## config.mk

```make
export PLATFORM = asap7
export DESIGN_NAME = alu_seq_ctrl
export DESIGN_NICKNAME = d
export VERILOG_FILES = /design/src/rtl/alu_seq_ctrl.sv
export SDC_FILE = /design/constraint.sdc
export NUM_CORES = 1
export LEC_CHECK = 0
export BUFFER_PORTS_ARGS = -buffer_cell BUFx2_ASAP7_75t_R
export CORE_ASPECT_RATIO = 1.2
export CORE_MARGIN = 1
export CORE_UTILIZATION = 49
export CORNER = WC
export DETAILED_ROUTE_END_ITERATION = 16
export PLACE_DENSITY = 0.78
export SYNTH_ARGS = -nofsm -noshare
export SYNTH_HDL_FRONTEND = slang
export SYNTH_SLANG_ARGS = --single-unit
```

## constraint.sdc

```tcl
# times in ps, capacitances in fF
create_clock -name clk -period 740 [get_ports clk]
set_input_delay 74 -clock clk [delete_from_list [all_inputs] [get_ports clk]]
set_output_delay 74 -clock clk [all_outputs]
set_load 2 [all_outputs]
```

## src/rtl/alu_seq_ctrl.sv

```systemverilog
// alu_seq_ctrl: sequencer in front of an external combinational 4-bit ALU.
// It accepts a command, either loading the accumulator or executing an ALU op.
// It then spends one EXEC cycle letting the ALU settle and captures the result.
// The result is held in DONE until the consumer takes it.
// Optional feature macro: ALU_SEQ_CNT_EN adds op_count[7:0]. This is a
// saturating count of executed ALU operations.
module alu_seq_ctrl (
  input  logic       clk,
  input  logic       rst,
  input  logic       in_valid,
  output logic       in_ready,
  input  logic       in_load,
  input  logic [2:0] in_op,
  input  logic [3:0] in_b,
  output logic [3:0] alu_a,
  output logic [3:0] alu_b,
  output logic [2:0] alu_op,
  input  logic [3:0] alu_result,
  input  logic       alu_carry,
  output logic       out_valid,
  input  logic       out_ready,
  output logic [3:0] out_result,
  output logic       out_carry,
`ifdef ALU_SEQ_CNT_EN
  output logic [7:0] op_count,
`endif
  output logic       out_zero
);

  typedef enum logic [1:0] {
    IDLE = 2'd0,
    EXEC = 2'd1,
    DONE = 2'd2
  } state_t;

  state_t     state_reg;
  state_t     state_next;
  logic [3:0] acc_reg;
  logic       accept_load;
  logic       accept_exec;
  logic       capture;

  // ALU operand A is the accumulator itself
  assign alu_a = acc_reg;

  // State register; reset returns to IDLE immediately, aborting any command
  always_ff @(posedge clk or posedge rst) begin
    if (rst) begin
      state_reg <= IDLE;
    end else begin
      state_reg <= state_next;
    end
  end

  // Next-state logic and handshake / datapath enables
  always_comb begin
    state_next  = state_reg;
    in_ready    = 1'b0;
    out_valid   = 1'b0;
    accept_load = 1'b0;
    accept_exec = 1'b0;
    capture     = 1'b0;
    case (state_reg)
      IDLE: begin
        in_ready = 1'b1;
        if (in_valid) begin
          if (in_load) begin
            accept_load = 1'b1;
          end else begin
            accept_exec = 1'b1;
            state_next  = EXEC;
          end
        end
      end
      EXEC: begin
        capture    = 1'b1;
        state_next = DONE;
      end
      DONE: begin
        out_valid = 1'b1;
        if (out_ready) begin
          state_next = IDLE;
        end
      end
      default: begin
        state_next = IDLE;
      end
    endcase
  end

  // Accumulator: written by a load, or by the ALU result at the end of EXEC
  always_ff @(posedge clk or posedge rst) begin
    if (rst) begin
      acc_reg <= 4'd0;
    end else if (accept_load) begin
      acc_reg <= in_b;
    end else if (capture) begin
      acc_reg <= alu_result;
    end
  end

  // ALU operand B and opcode change only when an execute command is accepted
  always_ff @(posedge clk or posedge rst) begin
    if (rst) begin
      alu_b  <= 4'd0;
      alu_op <= 3'd0;
    end else if (accept_exec) begin
      alu_b  <= in_b;
      alu_op <= in_op;
    end
  end

  // Result capture at the closing edge of EXEC; held through DONE and IDLE
  always_ff @(posedge clk or posedge rst) begin
    if (rst) begin
      out_result <= 4'd0;
      out_carry  <= 1'b0;
      out_zero   <= 1'b0;
    end else if (capture) begin
      out_result <= alu_result;
      out_carry  <= alu_carry;
      out_zero   <= (alu_result == 4'd0);
    end
  end

`ifdef ALU_SEQ_CNT_EN
  logic [7:0] op_count_reg;

  assign op_count = op_count_reg;

  // Saturating count of EXEC-to-DONE transitions; loads never count
  always_ff @(posedge clk or posedge rst) begin
    if (rst) begin
      op_count_reg <= 8'd0;
    end else if (capture && (op_count_reg != 8'hFF)) begin
      op_count_reg <= op_count_reg + 8'd1;
    end
  end
`endif

endmodule

```

==> reports/summary.txt, run 1 <==
Clock buffer count from CTS: 3
Worst-Skew Late Latency: 68 ps
Crit. End Element: output port
Top cells by area, synth: DFFASRHQNx1 50%, OA21x2 11%, OR3x1 7.9%
M4 routed WL: 22 um
Post-CTS setup buffer count: 0
Final Cycle Share: 0.588
TritonCTS clock tree: built
Final hold violations: 0
Critical-path cell list: INVx2, AND2x2, BUFx2
Max Buffers Root-to-Sink: 2
Largest net degree at the start of global routing: 20
Status: finished, final reports clean
Drt drc: 0
Leading area contributor after synthesis: DFFASRHQNx1
DR vias/cell: 5.20
Starting Density: 0.516
Static Leak: 161 nW
VDD IR-drop max: 2.26 mV
Power Dens Cells: 4230 nW/um^2
Die W: 6.95 um
M3 WL: 120 um
Reg2reg end: alu_a[2]
Clock Sinks: 19
Placer Congestion: 0.502
Post-CTS resize count: 0
Worst r2r src: state_reg[0]
#FFs+latches synth: 19
Die area: 55.1 um^2
GRT Util Overall: 0.0604
Yosys warns: 1
CP Depth: 3
Mapped Avg Cell Area: 0.144 um^2
Total Nets Final: 170
Hold Crit Class: in -> reg
Wire length per cell: 1.34 um
Yosys top cell area share: 0.501
Setup ws final: 305 ps
Grt total ovfl: 0
Top-level I/O count: 36
Post-synthesis cell count: 100
Root Driver: BUFx2
Most used DFF post-synth: DFFASRHQNx1
Sequential-to-total area share from yosys stat: 0.501
Design Power: 0.0795 mW
Port bufs: 35
Yosys cell types: 18
Skew final: 6.44 ps
Vias in the first global route: 1014
# rows: 21
Reg-to-reg slack, setup: 349 ps
CP max FO: 11
RSZ-0062 raised after global routing: false
Crit-path max cell delay: 150 ps
Worst rel slew slack: 0.217
Minimum clock period: 435 ps
1st-pass router iterations: 2
Final Routed Wirelength: 259 um
Setup violations, final: 0
Max-Cap Viols: 0
Fmax: 2300 MHz
Number of hold buffers added after cts: 0
Commonest cells in the synthesized netlist: 24 x INVx1, 19 x DFFASRHQNx1, 16 x OA21x2, 13 x OR3x1
Critical path buffers and inverters: 2
Crit path launch type: flip-flop
CP Launch Point: state_reg[1]
Worst Path Arrival: 361 ps
Core area: 27.9 um^2
CP Data Required Time: 666 ps
Wire length of the first global-routing pass: 422 um
H-tree level count: 1
Area delta synth->final: 30.6%
Die H: 7.94 um
Via count: 1008
Pre-CTS WS: 355 ps
Share of cells above drive strength 1: 0.428
Post-DP HPWL: 209 um
Ant. Diodes: 0
Setup CP Type: reg -> out
Post-synth ARST share: 1.00
CP endpoint: out_valid
Reg2Reg Depth: 2
Critical path's slowest cell: DFFASRHQNx1
ANT nets after route: 0
Netlist area before placement: 14.4 um^2
WL M2: 95 um
Reg clk slew, reported paths: 53 ps
Worst slew pin tran: 250 ps
Count of pins over their slew limit: 0
DR iter-0 viols: 22
Count leader, synth: INVx1
Setup TNS: 0 ps
Delay-heaviest family, CP: flip-flops
## cell families (layout without fill, tap and decap cells)
group                  after synthesis  after routing  synth area share
buffers and inverters               30             64             0.118
DFF                                 19             19             0.501
and+or+nand+nor                     28             28             0.190
other                                1             19           0.00304
AOI/OAI and AO/OA                   22             22             0.188
## cells in the final DEF (no fill, tap or decap), drive strengths merged, types with 3 or more instances in the layout
master      n
BUF        39
INV        25
DFFASRHQN  19
TIEHI      19
OA21       16
OR3        13
AND3        4
NAND2       4
OA31        4
AND2        3
## worst min path at each step
stage / from / to / slack (ps) / depth (start not counted)
after detailed placement: out_zero / out_zero / 83 / 1
after global placement: out_zero / out_zero / 82 / 1
after CTS: out_ready / state_reg[1] / 32 / 3
after global routing: out_ready / state_reg[1] / 29 / 3
after floorplan: out_zero / out_zero / 79 / 1
final: out_ready / state_reg[1] / 32 / 3
## metal layers
metal  global-route usage  share of wire  up-vias
M1                      -              -      400
M2                  0.123           0.37      531
M3                  0.118           0.46       57
M4                 0.0246          0.085       20
M5                 0.0319          0.077        0
M6                      0              0        0
M7                      0              0        -
## through the flow
step	utilization	hold slack [ps]	cell area [um^2]	instances
floorplan	-	79.1	15.2	118
global placement	0.659	81.7	18.4	190
detailed placement	0.659	82.5	18.4	190
CTS	0.675	32.3	18.8	194
global route	0.675	28.9	18.8	194
finish	0.675	32.5	18.8	194
## cell type report
cell class	count	area (um^2)
repair buffers	35	2.55
fillers	178	9.07
tie cells	19	0.831
well taps	42	1.22
clock buffers	4	0.423
inverters	25	1.11
flip-flops and latches	19	7.20
multi-input cells	50	5.45
## report_power, final
group          internal (mW)  switching (mW)  total, mW
clock network        0.00770         0.00741     0.0151
logic                 0.0159          0.0153     0.0313
registers             0.0303         0.00274     0.0331
total                 0.0539          0.0255     0.0795
## tightest hold or removal path: stages
cell and delay [ps]:
BUFx2 19, INVx1 9, AO21x1 30
(Power assumes the default switching activity.)
==> inputs of run 2 (changes only) <==
- CORE_UTILIZATION: 49 -> 46
- PLACE_DENSITY: 0.78 -> 0.76
- clock period: 740 -> 400 ps (I/O delays scaled with it)
==> run 2 against run 1 <==
Clock skew down 0.49 ps. Combinational power up 93%. Cell count up 3.1%. Setup slack got worse by 290 ps. Largest power group is now combinational logic. First-iteration DRC count is 77% lower.
==> reports/summary.txt, run 2 (same netlist as run 1, synthesis figures left out) <==
Final hold violations: 0
Final Routed Wirelength: 273 um
Clock Sinks: 19
Post-DP HPWL: 214 um
Minimum clock period: 383 ps
Drt drc: 0
Crit. End Element: output port
Root Driver: BUFx2
ANT nets after route: 0
Final core occ: 0.635
Reg2Reg Depth: 3
Skew final: 5.95 ps
RSZ-0062 raised after global routing: false
Max Buffers Root-to-Sink: 2
Worst Hold Launch: in_load
Ant. Diodes: 0
Count of pins over their slew limit: 0
Power Dens Cells: 7730 nW/um^2
Total Nets Final: 174
Die area: 57.7 um^2
Fmax: 2610 MHz
Grt total ovfl: 0
Hold Path Depth: 2
Most frequent cells in the layout: 41 x BUFx2, 24 x INVx1, 19 x DFFASRHQNx1, 19 x TIEHIx1, 16 x OA21x2
Crit path launch type: flip-flop
Wire length of the first global-routing pass: 453 um
GRT Util Overall: 0.0621
Final Cycle Share: 0.957
Hold Crit Endpoint: state_reg[0]
Most common cell after layout, fill and taps aside: BUFx2
Worst r2r src: state_reg[1]
Area delta synth->final: 33.1%
Vias in the first global route: 1055
Setup violations, final: 0
Reg2reg end: alu_a[1]
Worst rel slew slack: 0.230
H-tree level count: 1
Placer Congestion: 0.487
1st-pass router iterations: 2
Via count: 1047
CP max FO: 12
Die H: 8.13 um
Top-level I/O count: 36
Reg clk slew, reported paths: 52 ps
CP Data Required Time: 360 ps
Reg-to-reg slack, setup: 62 ps
WL M2: 95 um
DR iter-0 viols: 5
Max-Cap Viols: 0
Port bufs: 35
TritonCTS clock tree: built
Worst Path Arrival: 343 ps
M4 routed WL: 23 um
Worst-Skew Late Latency: 68 ps
Die W: 7.11 um
Worst slew pin tran: 246 ps
Setup TNS: 0 ps
Status: finished, final reports clean
Post-CTS resize count: 0
DR vias/cell: 5.24
Wire length per cell: 1.37 um
# rows: 22
M3 WL: 135 um
Largest net degree at the start of global routing: 20
Starting Density: 0.477
Clock buffer count from CTS: 3
Core area: 30.2 um^2
Static Leak: 166 nW
Share of cells above drive strength 1: 0.442
Hold Crit Class: in -> reg
Setup CP Type: reg -> out
VDD IR-drop max: 4.31 mV
[run 2: per-stage QoR]
| step | power [mW] | hold WS (ps) | std cells | instance area (um^2) | setup WS [ps] |
|---|---|---|---|---|---|
| finish | 0.148 | 12.0 | 200 | 19.2 | 17.1 |
| global route | 0.154 | 11.3 | 200 | 19.2 | 2.95 |
| CTS | 0.149 | 10.1 | 200 | 19.2 | 15.3 |
| detailed placement | 0.121 | 83.7 | 193 | 18.5 | 45.0 |
| global placement | 0.120 | 81.8 | 193 | 18.5 | 55.8 |
| floorplan | 0.104 | 56.6 | 118 | 15.2 | 112 |
[run 2: layout make-up]
class	count	area [um^2]
Tap cell	44	1.28
Tie cell	19	0.831
Fill cell	177	11.0
Timing Repair Buffer	39	2.86
Inverter	25	1.11
Multi-Input combinational cell	50	5.45
Sequential cell	19	7.20
Clock buffer	4	0.423
[run 2: per-layer routing]
metal  track usage  part of all wire
M7               0                 0
M6               0                 0
M5          0.0340             0.070
M4          0.0248             0.084
M3           0.127              0.49
M2           0.118              0.35
[run 2: how the worst max path moves through the flow]
stage	endpoint	depth (start not counted)	from
final	out_valid	3	state_reg[0]
after CTS	out_valid	3	state_reg[0]
after floorplan	alu_a[2]	5	state_reg[1]
after global placement	alu_a[2]	2	state_reg[1]
after detailed placement	alu_a[1]	2	state_reg[1]
after global routing	out_valid	3	state_reg[0]
[run 2: what timing repair did]
action,CTS,global route
setup buffers,2,0
hold endpoints to repair,1,0
hold buffers,1,0
setup endpoints to repair,1,0
[run 2: worst max-delay path: stages (launching register included)]
cell and delay, ps:
DFFASRHQNx1 129, BUFx2 68, AND2x2 44, BUFx2 33
[run 2: report_power, final]
group	internal, mW	switching [mW]
sequential	0.0560	0.00359
clock	0.0142	0.0137
combinational	0.0302	0.0301
==> inputs of run 3 (changes only) <==
- CORE_UTILIZATION: 46 -> 49
- PLACE_DENSITY: 0.76 -> 0.78
- clock period: 400 -> 437 ps (I/O delays scaled with it)
==> run 3 against run 2 <==
Sequential power shrank 7.7%. Cell count shrank 1.5%. Clock power shrank 33%. Via count shrank 2.1%. Combinational power shrank 9.9%. Final area shrank 1.4%. Register-to-register slack gained 47 ps. Critical path depth is the same. Sequential cell count is the same. Core utilization grew 4.2 points. Routed wire length shrank 5.5%. Largest cell class unchanged.
==> reports/summary.txt, run 3 (same netlist as run 1, synthesis figures left out) <==
Status: finished, final reports clean
Core area: 27.9 um^2
Clock buffer count from CTS: 3
Worst-Skew Late Latency: 65 ps
DP Area: 18.6 um^2
Clock Power Share: 0.147
GRT Util Overall: 0.0646
CP Data Required Time: 393 ps
Via count: 1025
Worst Hold Launch: out_ready
Final hold violations: 0
Largest net degree at the start of global routing: 20
Drt drc: 0
Placer Congestion: 0.501
Crit. End Element: output port
Vias in the first global route: 1069
Final Cycle Share: 0.850
Psw: 0.0422 mW
Worst slew pin tran: 238 ps
WHS: 6.91 ps
VDD IR-drop max: 3.46 mV
Worst r2r src: state_reg[1]
Fmax: 2690 MHz
DR vias/cell: 5.20
Post-DP HPWL: 215 um
Final core occ: 0.678
Setup violations, final: 0
Ant. Diodes: 0
1st-pass router iterations: 2
CP max FO: 11
RSZ-0062 raised after global routing: false
Combinational share of power: 0.424
DR iter-0 viols: 19
Root Driver: BUFx2
Die W: 6.95 um
Sequential share of power: 0.429
Setup TNS: 0 ps
Reg clk slew, reported paths: 47 ps
Post-CTS resize count: 0
Skew final: 4.90 ps
CP Launch Point: state_reg[1]
Most frequent cells in the layout: 42 x BUFx2, 24 x INVx1, 19 x DFFASRHQNx1, 19 x TIEHIx1, 16 x OA21x2
Starting Density: 0.516
Post-CTS setup buffer count: 0
Area delta synth->final: 31.2%
Total Nets Final: 173
Max-Cap Viols: 0
Sw frac: 0.329
Count of pins over their slew limit: 0
Minimum clock period: 372 ps
Crit path launch type: flip-flop
Clock Sinks: 19
Port bufs: 35
Worst rel slew slack: 0.257
P_int: 0.0859 mW
Fillers: 161
Power Dens Cells: 6790 nW/um^2
TritonCTS clock tree: built
# rows: 21
Design Area, Final: 18.9 um^2
Top-level I/O count: 36
Wire length per cell: 1.31 um
Max Buffers Root-to-Sink: 2
Die H: 7.94 um
Share of cells above drive strength 1: 0.439
Final Routed Wirelength: 258 um
ANT nets after route: 0
Grt total ovfl: 0
Design Power: 0.128 mW
Number of hold buffers added after cts: 0
Worst Path Arrival: 328 ps
Hold Crit Class: in -> reg
Most common cell after layout, fill and taps aside: BUFx2
Setup CP Type: reg -> out
Die area: 55.1 um^2
Static Leak: 162 nW
H-tree level count: 1
Wire length of the first global-routing pass: 449 um
==> run 3: changes by cell type in the layout (fill, tap and decap cells not counted) <==
cell    previous run  this run
BUFx3              1         0
BUFx10             1         0
BUFx2             41        42
==> run 3: final cells by class <==
class	count	area [um^2]	area share
Tie cell	19	0.831	0.0440
Timing Repair Buffer	38	2.77	0.147
Sequential cell	19	7.20	0.381
Tap cell	42	1.22	0.0649
Multi-Input combinational cell	50	5.45	0.289
Clock buffer	4	0.292	0.0154
Inverter	25	1.11	0.0587
==> run 3: stage by stage <==
step	setup slack, ps	cells
floorplan	149	118
CTS	64.2	197
detailed placement	114	193
global route	52.5	197
finish	65.5	197
global placement	118	193
==> run 3: worst max-delay path, cell delays in order (launching register included) <==
cell and delay, ps:
DFFASRHQNx1 131, INVx2 53, AND2x2 45, BUFx2 32
==> run 3: final timing paths <==
| kind | endpoint | slack [ps] | cells after the start |
|---|---|---|---|
| max | out_valid | 65 | 3 |
| min | state_reg[1] | 7 | 3 |
| max reg2reg | alu_a[2] | 109 | 2 |
| min reg2reg | out_zero | 84 | 1 |
| max in group asynchronous | alu_b[0] | 357 | 2 |
| min in group asynchronous | out_result[2] | 30 | 2 |
==> run 3: routing by layer <==
metal  wire length [um]  global-route usage  part of all wire
M3                  121               0.130              0.47
M6                    0                   0                 0
M7                    0                   0                 0
M5                   20              0.0335             0.078
M2                   90               0.129              0.35
M4                   26              0.0254              0.10
==> run 3: power groups by stage <==
stage	logic [mW]	registers [mW]	clock network, mW
after floorplan	0.0392	0.0556	0
after global placement	0.0542	0.0561	0
after detailed placement	0.0550	0.0563	0
after CTS	0.0552	0.0552	0.0193
after global routing	0.0576	0.0556	0.0203
final	0.0544	0.0551	0.0188
